### config.mk
export PLATFORM = asap7
export DESIGN_NAME = lif_spike_encoder_flat
export DESIGN_NICKNAME = d
export VERILOG_FILES = /design/src/rtl/lif_pkg.sv /design/src/rtl/lif_spike_encoder_if.sv /design/src/rtl/lif_evt_fifo.sv /design/src/rtl/lif_spike_encoder.sv /design/src/flat_wrapper.sv
export SDC_FILE = /design/constraint.sdc
export NUM_CORES = 1
export LEC_CHECK = 0
export BUFFER_PORTS_ARGS = -buffer_cell BUFx2_ASAP7_75t_R
export CELL_PAD_IN_SITES_DETAIL_PLACEMENT = 0
export CELL_PAD_IN_SITES_GLOBAL_PLACEMENT = 2
export CORE_MARGIN = 3
export CORE_UTILIZATION = 45
export CORNER = WC
export CTS_BUF_LIST = BUFx8_ASAP7_75t_R BUFx16f_ASAP7_75t_R
export DETAILED_ROUTE_END_ITERATION = 8
export PLACE_DENSITY = 0.95
export SYNTH_ARGS = -nofsm -noshare
export SYNTH_HDL_FRONTEND = slang
export SYNTH_SLANG_ARGS = --single-unit
### constraint.sdc
# times in ps, capacitances in fF
create_clock -name clk -period 1000 [get_ports clk]
set_input_delay 100 -clock clk [delete_from_list [all_inputs] [get_ports clk]]
set_output_delay 100 -clock clk [all_outputs]
set_load 2 [all_outputs]
### src/rtl/lif_pkg.sv
// rtl/lif_pkg.sv - shared constants and AER event type for the LIF neuron array
package lif_pkg;
    localparam int N_NEURONS     = 8;
    localparam int ID_W          = 3;
    localparam int TS_W          = 8;
    localparam int FIFO_DEPTH    = 4;
    localparam int DROP_W        = 8;
    localparam int CNT_W         = $clog2(FIFO_DEPTH) + 1;
    localparam int LIF_THRESHOLD = 200;

    typedef struct packed {
        logic [ID_W-1:0] id;
        logic [TS_W-1:0] ts;
    } aer_evt_t;
endpackage

### src/rtl/lif_spike_encoder_if.sv
// rtl/lif_spike_encoder_if.sv - valid/ready AER event stream
interface lif_spike_encoder_if;
    logic                     evt_valid;
    logic                     evt_ready;
    logic [lif_pkg::ID_W-1:0] evt_id;
    logic [lif_pkg::TS_W-1:0] evt_ts;

    modport master (output evt_valid, evt_id, evt_ts, input evt_ready);
    modport slave  (input evt_valid, evt_id, evt_ts, output evt_ready);
endinterface

### src/rtl/lif_evt_fifo.sv
// rtl/lif_evt_fifo.sv - first-word fall-through FIFO of AER events
module lif_evt_fifo
    import lif_pkg::*;
#(
    parameter int DEPTH = FIFO_DEPTH
) (
    input  logic                   clk,
    input  logic                   reset,
    input  logic                   push,
    input  aer_evt_t               push_data,
    input  logic                   pop,
    output aer_evt_t               head,
    output logic                   full,
    output logic                   empty,
    output logic [$clog2(DEPTH):0] count
);
    localparam int PTR_W = $clog2(DEPTH);
    localparam logic [PTR_W:0] FULL_CNT = (PTR_W + 1)'(DEPTH);

    logic [PTR_W-1:0] rd_ptr_q, rd_ptr_d, wr_ptr_q, wr_ptr_d;
    logic [PTR_W:0]   count_q, count_d;
    aer_evt_t         mem_q [DEPTH];
    aer_evt_t         mem_d [DEPTH];
    logic             do_push, do_pop;

    assign full  = (count_q == FULL_CNT);
    assign empty = (count_q == '0);
    assign count = count_q;
    assign head  = empty ? '0 : mem_q[rd_ptr_q];

    // A full FIFO still takes a push when the head leaves in the same cycle.
    assign do_pop  = pop && !empty;
    assign do_push = push && (!full || do_pop);

    always_comb begin
        mem_d    = mem_q;
        rd_ptr_d = rd_ptr_q;
        wr_ptr_d = wr_ptr_q;
        count_d  = count_q;
        if (do_push) begin
            mem_d[wr_ptr_q] = push_data;
            wr_ptr_d        = wr_ptr_q + 1'b1;
        end
        if (do_pop) begin
            rd_ptr_d = rd_ptr_q + 1'b1;
        end
        case ({do_push, do_pop})
            2'b10:   count_d = count_q + 1'b1;
            2'b01:   count_d = count_q - 1'b1;
            default: count_d = count_q;
        endcase
    end

    always_ff @(posedge clk or posedge reset) begin
        if (reset) begin
            rd_ptr_q <= '0;
            wr_ptr_q <= '0;
            count_q  <= '0;
            for (int i = 0; i < DEPTH; i++) begin
                mem_q[i] <= '0;
            end
        end else begin
            rd_ptr_q <= rd_ptr_d;
            wr_ptr_q <= wr_ptr_d;
            count_q  <= count_d;
            mem_q    <= mem_d;
        end
    end
endmodule

### src/rtl/lif_spike_encoder.sv
// rtl/lif_spike_encoder.sv - serialises neuron spikes into timestamped AER events
module lif_spike_encoder
    import lif_pkg::*;
(
    input  logic                   clk,
    input  logic                   reset,
    input  logic                   enable,
    input  logic [N_NEURONS-1:0]   spike_in,
    lif_spike_encoder_if.master    evt,
    output logic [CNT_W-1:0]       fifo_count,
    output logic                   overflow,
    output logic [DROP_W-1:0]      drop_count
);
    logic [N_NEURONS-1:0] pending_q, pending_d;
    logic [TS_W-1:0]      ts_q, ts_d;
    logic                 overflow_q, overflow_d;
    logic [DROP_W-1:0]    drop_q, drop_d;

    logic [N_NEURONS-1:0] grant_vec, spike_en;
    logic [ID_W-1:0]      grant_id;
    logic                 grant_any, can_push, drop_any, pop;
    logic                 full, empty;
    aer_evt_t             head, wr_evt;

    assign pop           = evt.evt_valid && evt.evt_ready;
    assign evt.evt_valid = !empty;
    assign evt.evt_id    = head.id;
    assign evt.evt_ts    = head.ts;
    assign overflow      = overflow_q;
    assign drop_count    = drop_q;
    assign wr_evt        = '{id: grant_id, ts: ts_q};

    always_comb begin
        grant_id  = '0;
        can_push  = !full || pop;
        // Descending scan so the lowest-index pending neuron wins.
        for (int i = N_NEURONS - 1; i >= 0; i--) begin
            if (pending_q[i]) begin
                grant_id = ID_W'(i);
            end
        end
        grant_any  = can_push && (|pending_q);
        grant_vec  = grant_any ? (N_NEURONS'(1) << grant_id) : '0;
        spike_en   = spike_in & {N_NEURONS{enable}};
        drop_any   = |(spike_en & pending_q & ~grant_vec);
        pending_d  = (pending_q & ~grant_vec) | spike_en;
        ts_d       = enable ? ts_q + 1'b1 : ts_q;
        overflow_d = overflow_q | drop_any;
        drop_d     = (drop_any && (drop_q != '1)) ? drop_q + 1'b1 : drop_q;
    end

    always_ff @(posedge clk or posedge reset) begin
        if (reset) begin
            pending_q  <= '0;
            ts_q       <= '0;
            overflow_q <= 1'b0;
            drop_q     <= '0;
        end else begin
            pending_q  <= pending_d;
            ts_q       <= ts_d;
            overflow_q <= overflow_d;
            drop_q     <= drop_d;
        end
    end

    lif_evt_fifo #(.DEPTH(FIFO_DEPTH)) u_fifo (
        .clk       (clk),
        .reset     (reset),
        .push      (grant_any),
        .push_data (wr_evt),
        .pop       (pop),
        .head      (head),
        .full      (full),
        .empty     (empty),
        .count     (fifo_count)
    );
endmodule

### src/flat_wrapper.sv
// flat-port wrapper written by rule: the top's interface ports become plain ports
module lif_spike_encoder_flat import lif_pkg::*;
  (clk, reset, enable, spike_in, fifo_count, overflow, drop_count, evt_evt_valid, evt_evt_id, evt_evt_ts, evt_evt_ready);
  lif_spike_encoder_if evt_i ();
  input  logic clk;
  input  logic reset;
  input  logic enable;
  input  logic [N_NEURONS-1:0] spike_in;
  output logic [CNT_W-1:0] fifo_count;
  output logic overflow;
  output logic [DROP_W-1:0] drop_count;
  output wire logic [$bits(evt_i.evt_valid)-1:0] evt_evt_valid;
  output wire logic [$bits(evt_i.evt_id)-1:0] evt_evt_id;
  output wire logic [$bits(evt_i.evt_ts)-1:0] evt_evt_ts;
  input wire logic [$bits(evt_i.evt_ready)-1:0] evt_evt_ready;
  assign evt_evt_valid = evt_i.evt_valid;
  assign evt_evt_id = evt_i.evt_id;
  assign evt_evt_ts = evt_i.evt_ts;
  assign evt_i.evt_ready = evt_evt_ready;
  lif_spike_encoder u_core (.clk(clk), .reset(reset), .enable(enable), .spike_in(spike_in), .evt(evt_i), .fifo_count(fifo_count), .overflow(overflow), .drop_count(drop_count));
endmodule
Word level (Yosys, flattened, before mapping):

Cells that the tools add are included.

* flip-flop bits (word level): 76
* bits of input ports: 12
* output and inout port bits: 24

* add/sub/neg operators: 6
* magnitude comparators: 3
* eq/ne operators: 4
* shifts and indexed selects: 1
* multiplexer cells: 17
* bitwise operators: 9
* reductions and logical operators: 14

Operators by type and width (number)
* bitwise mux 44 bit: 1
* 2-to-1 mux 11 bit: 4
* AND 8 bit: 4
* 2-to-1 mux 3 bit: 8
* binary-select mux 11 bit (select 2 bit): 1
* demux 11 bit (select 2 bit): 1
* adder 8 x 1 -> 8 bit (second input constant): 2
* OR reduction 8 bit: 2
* 2-to-1 mux 8 bit: 1
* != test 8 bit (second input constant): 1
* inverter 8 bit: 1
* bitwise OR 8 bit: 1
* << shifter 1 x 3 -> 8 bit (first input constant): 1
* greater-or-equal comparator 3 bit (second input constant): 2
* logical AND 1 bit: 6
* inverter 2 -> 3 bit: 2
* case mux 3 bit (2 select lines): 1
* adder 2 x 1 -> 2 bit (second input constant): 2
* adder 3 x 1 -> 3 bit (second input constant): 1
* equality test 3 bit (second input constant): 1
* zero test 3 bit: 1
* less-than comparator 3 x 1 -> 1 bit (second input constant): 1
* subtractor 3 x 1 -> 3 bit (second input constant): 1
* equality test 2 x 1 -> 1 bit (second input constant): 1
* 5 further kinds: 7

Depth between registers and ports, before layout:

Gate-level depths: netlist of the first run.

* depth in word-level cells: 14
* mapped depth: 8
* mapped depth without buffers: 7

Cells and area by module:

From an unflattened synthesis of the first run, not the netlist that was laid out.

* cell total of the unflattened synthesis: 471
* area, all modules: 64.342 um^2

Modules (own cells, without submodules)
* lif_evt_fifo: instances 1, cells an instance 311, area each 42.282 um^2, sequential area each 19.333 um^2
* lif_spike_encoder: instances 1, cells an instance 160, area each 22.060 um^2, sequential area each 9.477 um^2

Least setup slack after synthesis of the first run:

OpenSTA, ideal clock, no wires.

* kind: register to register
* from: register u_core.pending_q[7]
* to: register u_core.drop_q[2], in the netlist u_core.drop_count[2]
* library setup time: 38.2 ps
* data arrival time: 466.4 ps
* required time: 961.8 ps
* path slack: 495.4 ps
* stages on the path, launching flop included: 8
* path through: DFFASRHQNx1 AND4x2 NOR3x2 AND5x1 AO211x2 AND5x2 OR4x1 XNOR2x1

* longest elaborated chain between the ends: 14
* elaborated cells between the ends (all ways): 17
* classes of those cells: shift (1); mux (9); bitwise (3); reduce/logical (4)

Ends and longest elaborated chain
* start: declaration: line lif_spike_encoder.sv:14 `logic [N_NEURONS-1:0] pending_q, pending_d;`
* start signal: assignment: line lif_spike_encoder.sv:59 `pending_q <= pending_d;`
* 2-to-1 mux 3 bit (8 in a row): line lif_spike_encoder.sv:38 `if (pending_q[i]) begin`
* << shifter 1 x 3 -> 8 bit: line lif_spike_encoder.sv:43 `grant_vec = grant_any ? (N_NEURONS'(1) << grant_id) : '0;`
* 2-to-1 mux 8 bit: line lif_spike_encoder.sv:43
* inverter 8 bit: line lif_spike_encoder.sv:45 `drop_any = |(spike_en & pending_q & ~grant_vec);`
* AND 8 bit (*): line lif_spike_encoder.sv:45
* OR reduction 8 bit (*): line lif_spike_encoder.sv:45
* logical AND 1 bit (*): line lif_spike_encoder.sv:49 `drop_d = (drop_any && (drop_q != '1)) ? drop_q + 1'b1 : drop_q;`
* end signal: assignment: line lif_spike_encoder.sv:62 `drop_q <= drop_d;`
* end: declaration: line lif_spike_encoder.sv:17 `logic [DROP_W-1:0] drop_q, drop_d;`

Every way passes the cells marked *; elsewhere a longest branch is shown, timed or not.
A chain may end at the register's enable or synchronous reset.

Worst setup path in the final report of the first run:

* from: register u_core.u_fifo.rd_ptr_q[0]
* to: output port evt_evt_ts[4]

* longest elaborated chain between the ends: 5

Ends and longest elaborated chain
* start: declaration: line lif_evt_fifo.sv:20 `logic [PTR_W-1:0] rd_ptr_q, rd_ptr_d, wr_ptr_q, wr_ptr_d;`
* start signal: assignment: line lif_evt_fifo.sv:63 `rd_ptr_q <= rd_ptr_d;`
* inverter 2 -> 3 bit (not written as such): line lif_evt_fifo.sv:29 `assign head = empty ? '0 : mem_q[rd_ptr_q];`
* binary-select mux 11 bit (select 2 bit): line lif_evt_fifo.sv:29
* 2-to-1 mux 11 bit (not written as such) (2 in a row): line lif_evt_fifo.sv:29
* 2-to-1 mux 11 bit: line lif_evt_fifo.sv:29
* end: declaration: line flat_wrapper.sv:14 `output wire logic [$bits(evt_i.evt_ts)-1:0] evt_evt_ts;`

Every way passes these cells. The select of a mux whose other input is x is not followed.

==> results of run 1 <==
==> area by class of cell <==
type | instances | area [um2] | area share, %
tap | 84 | 2.45 | 3.54
inverter | 51 | 2.26 | 3.26
multi-input combinational | 262 | 27.6 | 39.9
clock buffer | 10 | 1.75 | 2.53
sequential | 76 | 28.8 | 41.6
tie | 76 | 3.32 | 4.80
clock inverter | 6 | 0.379 | 0.547
timing repair buffer | 37 | 2.70 | 3.89
==> worst max-delay path, stage by stage (launching register included) <==
cell and delay [ps]:
DFFASRHQNx1 162, BUFx2 140, NAND2x1 27, OA211x2 62, OA21x2 39, BUFx2 34
==> synthesized netlist by cell type (2+ instances only) <==
cell type    count  share of area, %
DFFASRHQNx1     76                48
INVx1           51               3.7
NAND2x1         50               7.2
OA21x2          34               5.7
AND2x2          33               4.8
AO21x1          22               3.2
OA211x2         22               4.2
AOI21x1         18               3.5
BUFx2           17               2.0
OR3x1           11               1.6
AND3x1          10               1.4
NOR2x1           9               1.3
OAI21x1          8               1.5
XNOR2x2          8               2.1
AO32x1           4              0.77
OR2x2            4              0.58
XOR2x2           4               1.1
OR4x1            3              0.51
XNOR2x1          3              0.87
AND4x2           2              0.39
AND5x1           2              0.39
AO211x2          2              0.77
AO22x1           2              0.43
AOI22x1          2              0.48
BUFx3            2              0.29
NAND2x2          2              0.48
OR2x4            2              0.39
==> registers in the layout (all words and copies together), names as in the netlist <==
name	count
u_core.drop_count	8
u_core.overflow	1
u_core.pending_q	8
u_core.ts_q	8
u_core.u_fifo.count	3
u_core.u_fifo.mem_q	44
u_core.u_fifo.rd_ptr_q	2
u_core.u_fifo.wr_ptr_q	2
==> power breakdown <==
group / switching (mW) / internal [mW]
sequential: 0.0349 / 0.120
clock: 0.0246 / 0.0280
combinational: 0.0916 / 0.103
total: 0.151 / 0.251
==> routing by layer <==
layer,vias up,track usage (%),part of all wire [%]
M7,-,0,0
M3,170,8.83,50
M5,0,1.75,3.5
M1,1483,-,-
M2,2152,10.0,38
M4,35,1.28,8.1
M6,0,0,0
==> cell families after synthesis <==
| group | count (synthesis) | synth area share [%] |
|---|---|---|
| and+or+nand+nor | 131 | 20.3 |
| AOI/OAI and AO/OA | 116 | 21.3 |
| DFF | 76 | 47.6 |
| buffers and inverters | 73 | 6.74 |
| xor gates and xnor gates | 15 | 4.05 |
| other | 1 | 0.0722 |
==> worst max path at each step <==
stage | from | end | slack (ps) | depth (start not counted)
2_1_floorplan | u_core.pending_q[7] | u_core.drop_count[2] | 495 | 7
3_3_place_gp | u_core.u_fifo.rd_ptr_q[0] | evt_evt_ts[7] | 443 | 5
3_5_place_dp | u_core.u_fifo.rd_ptr_q[0] | evt_evt_ts[5] | 437 | 5
4_1_cts | u_core.u_fifo.rd_ptr_q[0] | evt_evt_ts[4] | 351 | 5
5_1_grt | u_core.u_fifo.rd_ptr_q[0] | evt_evt_ts[3] | 329 | 5
6_report | u_core.u_fifo.rd_ptr_q[0] | evt_evt_ts[4] | 355 | 5
==> results by group, run 1 <==
Floorplanning
  – Core Area: 131 um2
  – Die X: approximately 18 um
  – Die extent in y: 17.6 um
  – Initial Utilization: 46.2%
  – Die area: a little over 300 um2
  – Io pins: 36
  – Rows: 42

Yosys
  – Sequential-to-total area share from yosys stat: 47.6%
  – Top FF cell, synth: DFFASRHQNx1
  – Synth cell types: 36
  – Yosys reg bits: 76
  – Syn Inst Count: around 410
  – Synthesized area: 60.6 um2
  – Ys Warns: 1
  – Post-synthesis async set-or-reset flop share: 100%
  – Avg Cell Area, Syn: 0.147 um2

Pwr
  – Leak Pwr: 599 nW
  – Total power: 0.403 mW
  – Pwr dens: 5820 nW/um2
  – Max VDD drop: 0.00183 V

Global route
  – Largest net degree at the start of global routing: 46
  – GRT Overall Usage: about 4.5%
  – Total gr overflow: 0
  – First-pass GRT wire length: 1790 um
  – Number of global-route vias before repair: 3537

Hold path
  – Hold Path Class: in2reg
  – Worst Hold Endpoint: u_core.pending_q[6]
  – WHS Path Cells: 3
  – Hold_sp: spike_in[6]

CTS
  – H-tree depth: 3
  – Cts bufs inserted: 9
  – Clk root buf: BUFx8
  – Post-CTS sizing: 0
  – CTS tree: done
  – Worst-skew pair later-pin latency: 75 ps
  – CTS clk-pin slew, worst paths: 22 ps
  – Post-CTS Setup Inserts: 0
  – Clock Path Buffers: 2
  – CTS hold repair buffers: 0
  – TritonCTS Sinks: 76

STA
  – Total negative slack: 0 ps
  – FMAX: ~1.6 GHz
  – Setup Skew: 3.80 ps
  – Final hold vios: 0
  – Setup WS post-layout: 355 ps
  – RSZ-0062 raised after global routing: no
  – Final setup fails: 0
  – Max Slew Vio Count: 0
  – Final period util: 64.5%
  – Max transition margin: roughly 18%
  – Min Tclk post-route: 645 ps
  – Hold_ws: about 55 ps
  – Worst slew pin tran: between 200 and 300 ps

Routing
  – M4 WL: 91 um
  – Starting DRC count in detailed routing: 70
  – Post-Route WL: 1120 um
  – Avg WL per Cell: 1.86 um
  – Vias: between 3k and 4k
  – Via density: 6.38
  – Antenna Nets Post-Route: 0
  – Detailed Routing Iterations Pass 1: 3
  – Drt drc: 0
  – M3 WL: 556 um
  – M2 WL: 429 um

Cells and area
  – Final #Nets: 525
  – Post-layout util: 52.9%
  – Fraction of layout cells with a size suffix above 1: 32.6%
  – Area Overhead vs Synth: 14.4%
  – Post-route insts no fill: 602
  – Fin area: approximately 69 um2
  – Filler cell count: 690
  – Antenna diodes: 0
  – Most frequent cells in the layout: DFFASRHQNx1 (76), TIEHIx1 (76), INVx1 (52), NAND2x1 (50), BUFx2 (37)

Critical path
  – Critical path arrival: 545 ps
  – CP Capture Type: primary output
  – R2R setup slack: around 450 ps
  – FF-to-FF Start: u_core.pending_q[4]
  – Crit path launch type: flip-flop
  – WS Path Type: reg2out
  – Required @ worst endpoint: 900 ps
  – Worst reg2reg path depth: 6
  – Crit-path max FO: 32
  – R2R Path End: u_core.u_fifo.mem_q[2]

Placement
  – Setup WS pre-CTS: 437 ps
  – Placement Cell Area: 67.2 um2
  – Gpl congestion: between 0.5 and 0.6
  – Post-DP HPWL: 851 um
  – Placed insts: between 500 and 600
  – I/O Buffers: 35

Run
  – Max-Cap Viols: 0

Outcome
  – Status: completed
Note: power is estimated with default switching activity, not from simulation.
==> run 2, diff against run 1 <==
- CORE_UTILIZATION: 45 -> 38
- PLACE_DENSITY: 0.95 -> 0.89
- clock period: 1000 -> 550 ps (I/O delays scaled with it)
==> results by group, run 2 (same netlist as run 1, synthesis figures left out) <==
Routing
  – Antenna Nets Post-Route: 0 (unchanged)
  – Starting DRC count in detailed routing: 43 (was 70)
  – Drt drc: 0 (unchanged)
  – M4 WL: 82 um (was 91 um)
  – Vias: 3927 (was 3840)
  – Detailed Routing Iterations Pass 1: 3 (unchanged)
  – Post-Route WL: 1180 um (was 1120 um)
  – M3 WL: 587 um (was 556 um)
  – M2 WL: 479 um (was 429 um)
  – Via density: 6.29 (was 6.38)
  – Avg WL per Cell: 1.90 um (was 1.86 um)

Pwr
  – Pwr dens: 10500 nW/um2 (was 5820 nW/um2)
  – Leak Pwr: 625 nW (was 599 nW)
  – Max VDD drop: 0.00269 V (was 0.00183 V)

Critical path
  – R2R setup slack: 24 ps (was 449 ps)
  – Crit-path max FO: 10 (was 32)
  – R2R Path End: u_core.drop_count[2] (was u_core.u_fifo.mem_q[2])
  – Worst reg2reg path depth: 7 (was 6)
  – CP Capture Type: flip-flop (was primary output)
  – Critical path origin: u_core.pending_q[7] (was u_core.u_fifo.rd_ptr_q[0])
  – Critical path arrival: 571 ps (was 545 ps)
  – WS Path Type: reg2reg (was reg2out)
  – FF-to-FF Start: u_core.pending_q[7] (was u_core.pending_q[4])
  – Crit path launch type: flip-flop (unchanged)
  – Required @ worst endpoint: 595 ps (was 900 ps)

Cells and area
  – Area of the multi-input gates: 27.6 um2 (unchanged)
  – Max reg flops: 44 (unchanged)
  – Area Overhead vs Synth: 17.0% (was 14.4%)
  – Fin area: 70.8 um2 (was 69.3 um2)
  – Final #Nets: 543 (was 525)
  – Register bank with the most flops: u_core.u_fifo.mem_q (unchanged)
  – Most frequent cells in the layout: DFFASRHQNx1 (76), TIEHIx1 (76), BUFx2 (53), INVx1 (51), NAND2x1 (50) (was DFFASRHQNx1 (76), TIEHIx1 (76), INVx1 (52), NAND2x1 (50), BUFx2 (37))
  – Fraction of layout cells with a size suffix above 1: 34.8% (was 32.6%)
  – Reg area: 28.8 um2 (unchanged)
  – Post-layout util: 46.3% (was 52.9%)
  – Filler cell count: 810 (was 690)
  – Antenna diodes: 0 (unchanged)

STA
  – Total negative slack: 0 ps (unchanged)
  – Final hold vios: 0 (unchanged)
  – Setup Skew: 4.47 ps (was 3.80 ps)
  – Worst slew pin tran: 189 ps (was 261 ps)
  – Max transition margin: 40.8% (was 18.3%)
  – Hold_ws: 10.5 ps (was 54.7 ps)
  – Max Slew Vio Count: 0 (unchanged)
  – Setup WS post-layout: 23.6 ps (was 355 ps)
  – Final setup fails: 0 (unchanged)
  – RSZ-0062 raised after global routing: no (unchanged)
  – Min Tclk post-route: 526 ps
  – Final period util: 95.7%
  – FMAX: 1.90 GHz

Placement
  – Post-DP HPWL: 884 um (was 851 um)
  – Setup WS pre-CTS: 26.8 ps (was 437 ps)
  – Gpl congestion: 0.535 (was 0.536)
  – I/O Buffers: 35 (unchanged)
  – Placement Cell Area: 68.7 um2 (was 67.2 um2)

CTS
  – CTS clk-pin slew, worst paths: 23 ps (was 22 ps)
  – TritonCTS Sinks: 76 (unchanged)
  – Post-CTS sizing: 0 (unchanged)
  – Clk root buf: BUFx8 (unchanged)
  – Post-CTS Setup Inserts: 0 (unchanged)
  – CTS tree: done (unchanged)
  – Clock Path Buffers: 2 (unchanged)
  – H-tree depth: 3 (unchanged)
  – Cts bufs inserted: 9 (unchanged)
  – Worst-skew pair later-pin latency: 76 ps (was 75 ps)
  – CTS hold repair buffers: 0 (unchanged)

Floorplanning
  – Rows: 45 (was 42)
  – Core Area: 153 um2 (was 131 um2)
  – Die X: 18.6 um (was 17.6 um)
  – Die area: 347 um2 (was 310 um2)
  – Io pins: 36 (unchanged)
  – Initial Utilization: 39.6% (was 46.2%)
  – Die extent in y: 18.6 um (was 17.6 um)

Hold path
  – Hold Path Class: in2reg (unchanged)
  – WHS Path Cells: 2 (was 3)
  – Hold_sp: spike_in[0] (was spike_in[6])
  – Worst Hold Endpoint: u_core.pending_q[0] (was u_core.pending_q[6])

Global route
  – Total gr overflow: 0 (unchanged)
  – Largest net degree at the start of global routing: 47 (was 46)
  – Number of global-route vias before repair: 3648 (was 3537)
  – First-pass GRT wire length: 1880 um (was 1790 um)
  – GRT Overall Usage: 4.24% (was 4.50%)

Outcome
  – Status: completed (unchanged)

Run
  – Max-Cap Viols: 0 (unchanged)
-- run 2: critical path, stage by stage, from the launching register on --
cell	delay (ps)
DFFASRHQNx1	117
AND4x2	54
NOR3x2	26
AND5x1	79
AO211x2	49
AND5x2	84
OR4x1	49
XNOR2x1	33
-- run 2: power breakdown --
| part | internal [mW] | switching, mW |
|---|---|---|
| logic | 0.195 | 0.187 |
| clock network | 0.0541 | 0.0430 |
| registers | 0.219 | 0.0481 |
-- run 2: worst max-delay path by stage --
stage | to | slack, ps
2_1_floorplan | u_core.drop_count[2] | 45
3_3_place_gp | u_core.drop_count[2] | 36
3_5_place_dp | u_core.drop_count[2] | 27
4_1_cts | u_core.drop_count[2] | 25
5_1_grt | u_core.drop_count[2] | 3
6_report | u_core.drop_count[2] | 24
-- run 2: layout make-up --
type                    count  area share, %
clock buffers              11           2.72
multi-input cells         262           39.0
inverters                  51           3.19
flip-flops and latches     76           40.7
well taps                  90           3.71
repair buffers             55           5.78
clock inverters             3          0.247
tie cells                  76           4.69
-- run 2: per-layer routing --
metal | GRT usage (%) | up-vias | part of all wire, %
M1 | - | 1517 | -
M2 | 9.33 | 2201 | 40
M3 | 8.58 | 170 | 50
M4 | 1.27 | 39 | 6.9
M5 | 1.37 | 0 | 3.0
M6 | 0 | 0 | 0
M7 | 0 | - | 0
-- run 2: stage by stage --
step,instances,total power [mW]
2_1_floorplan,487,0.582
3_3_place_gp,610,0.654
3_5_place_dp,610,0.658
4_1_cts,624,0.755
5_1_grt,624,0.780
6_report,624,0.746
==> run 3, diff against run 2 <==
- CORE_UTILIZATION: 38 -> 29
- PLACE_DENSITY: 0.89 -> 0.73
- SETUP_SLACK_MARGIN: unset -> 10.0
==> results by group, run 3 (same netlist as run 1, synthesis figures left out) <==
Outcome
  – Status: completed (unchanged)

Critical path
  – WS Path Type: reg2reg (unchanged)
  – R2R Path End: u_core.drop_count[2] (unchanged)
  – FF-to-FF Start: u_core.pending_q[6] (was u_core.pending_q[7])
  – CP Capture Type: flip-flop (unchanged)
  – Critical path arrival: 569 ps (was 571 ps)
  – Critical path origin: u_core.pending_q[6] (was u_core.pending_q[7])
  – Crit-path max FO: 10 (unchanged)
  – Crit path launch type: flip-flop (unchanged)
  – R2R setup slack: 28 ps (was 24 ps)
  – Required @ worst endpoint: 597 ps (was 595 ps)
  – Worst reg2reg path depth: 7 (unchanged)

Pwr
  – Max VDD drop: 0.00196 V (was 0.00269 V)
  – Pwr dens: 10500 nW/um2 (about the same)
  – Total power: 0.749 mW (was 0.746 mW)
  – Leak Pwr: 632 nW (was 625 nW)

CTS
  – H-tree depth: 3 (unchanged)
  – Clk root buf: BUFx8 (unchanged)
  – CTS tree: done (unchanged)
  – Clock Path Buffers: 2 (unchanged)
  – Cts bufs inserted: 9 (unchanged)
  – CTS clk-pin slew, worst paths: 23 ps (about the same)
  – CTS hold repair buffers: 0 (unchanged)
  – TritonCTS Sinks: 76 (unchanged)
  – Worst-skew pair later-pin latency: 78 ps (was 76 ps)

Routing
  – Via density: 6.12 (was 6.29)
  – Detailed Routing Iterations Pass 1: 3 (unchanged)
  – Drt drc: 0 (unchanged)
  – Avg WL per Cell: 1.90 um (about the same)
  – Vias: 3922 (was 3927)
  – Post-Route WL: 1220 um (was 1180 um)
  – Antenna Nets Post-Route: 0 (unchanged)
  – Starting DRC count in detailed routing: 52 (was 43)

Cells and area
  – Final #Nets: 545 (was 543)
  – Antenna diodes: 0 (unchanged)
  – Max reg flops: 44 (unchanged)
  – Post-route insts no fill: 641 (was 624)
  – Fraction of layout cells with a size suffix above 1: 35.4% (was 34.8%)
  – Area Overhead vs Synth: 18.1% (was 17.0%)
  – Filler cell count: 981 (was 810)
  – Reg area: 28.8 um2 (unchanged)
  – Area of the multi-input gates: 27.6 um2 (unchanged)
  – Most frequent cells in the layout: DFFASRHQNx1 (76), TIEHIx1 (76), BUFx2 (53), INVx1 (50), NAND2x1 (50) (was DFFASRHQNx1 (76), TIEHIx1 (76), BUFx2 (53), INVx1 (51), NAND2x1 (50))
  – Register bank with the most flops: u_core.u_fifo.mem_q (unchanged)
  – Post-layout util: 35.3% (was 46.3%)

STA
  – Final period util: 94.9% (was 95.7%)
  – FMAX: 1.92 GHz (was 1.90 GHz)
  – Max transition margin: 28.2% (was 40.8%)
  – Setup Skew: 5.13 ps (was 4.47 ps)
  – Worst slew pin tran: 230 ps (was 189 ps)
  – RSZ-0062 raised after global routing: no (unchanged)
  – Final hold vios: 0 (unchanged)
  – Total negative slack: 0 ps (unchanged)
  – Final setup fails: 0 (unchanged)
  – Min Tclk post-route: 522 ps (was 526 ps)
  – Max Slew Vio Count: 0 (unchanged)

Global route
  – First-pass GRT wire length: 1910 um (was 1880 um)
  – Largest net degree at the start of global routing: 50 (was 47)
  – Total gr overflow: 0 (unchanged)
  – GRT Overall Usage: 3.66% (was 4.24%)
  – Number of global-route vias before repair: 3652 (was 3648)

Floorplanning
  – Core Area: 202 um2 (was 153 um2)
  – Die X: 20.4 um (was 18.6 um)
  – Die area: 418 um2 (was 347 um2)
  – Initial Utilization: 29.9% (was 39.6%)
  – Die extent in y: 20.4 um (was 18.6 um)
  – Io pins: 36 (unchanged)
  – Rows: 52 (was 45)

Placement
  – Placed insts: 624 (was 610)
  – I/O Buffers: 35 (unchanged)
  – Post-DP HPWL: 895 um (was 884 um)
  – Gpl congestion: 0.543 (was 0.535)

Hold path
  – Hold Path Class: in2reg (unchanged)
  – Worst Hold Endpoint: u_core.pending_q[4] (was u_core.pending_q[0])
  – Hold_sp: spike_in[4] (was spike_in[0])
  – WHS Path Cells: 2 (unchanged)

Run
  – Max-Cap Viols: 0 (unchanged)
[run 3: metal layers]
metal  vias to the layer above  wire length (um)  GRT usage [%]
M7                           -                 0              0
M6                           0                 0              0
M3                         142               623           7.58
M5                           0                51           1.49
M1                        1520                 -              -
M2                        2222               469           7.47
M4                          38                73           1.23
[run 3: critical path, stage by stage (launching register included)]
cell and delay [ps]:
DFFASRHQNx1 115, AND4x2 49, NOR3x2 27, AND5x1 80, AO21x1 41, AND5x2 92, OR4x1 49, XNOR2x1 34
[run 3: how the worst max path moves through the flow]
stage                                 endpoint  slack (ps)  cells after the start
after floorplan           u_core.drop_count[2]          45                      7
after global placement    u_core.drop_count[2]          31                      7
after detailed placement  u_core.drop_count[2]          24                      7
after CTS                 u_core.drop_count[2]          22                      7
after global routing      u_core.drop_count[1]          13                      7
final                     u_core.drop_count[2]          28                      7
[run 3: timing repair]
item,in CTS,in global routing
resized for setup,0,0
setup buffers,0,2
setup endpoints to repair,0,3
[run 3: layout make-up]
type,instances,area share [%]
inverters,51,3.16
flip-flops and latches,76,40.3
multi-input cells,262,38.6
clock buffers,10,2.45
well taps,104,4.24
repair buffers,57,6.14
tie cells,76,4.65
clock inverters,5,0.469
[run 3: where the power goes]
part	switching (mW)	leakage [nW]	internal, mW
clock network	0.0455	37.6	0.0505
logic	0.187	399	0.198
registers	0.0488	196	0.219
total	0.282	632	0.467
[run 3: through the flow]
stage                     area, um2  setup slack [ps]  hold slack, ps
final                          71.5              28.0            9.88
after global routing           71.5              12.8            6.00
after CTS                      71.3              21.6            6.26
after detailed placement       69.2              23.8            81.4
after global placement         69.2              30.8            82.1
after floorplan                63.8              45.4            64.4
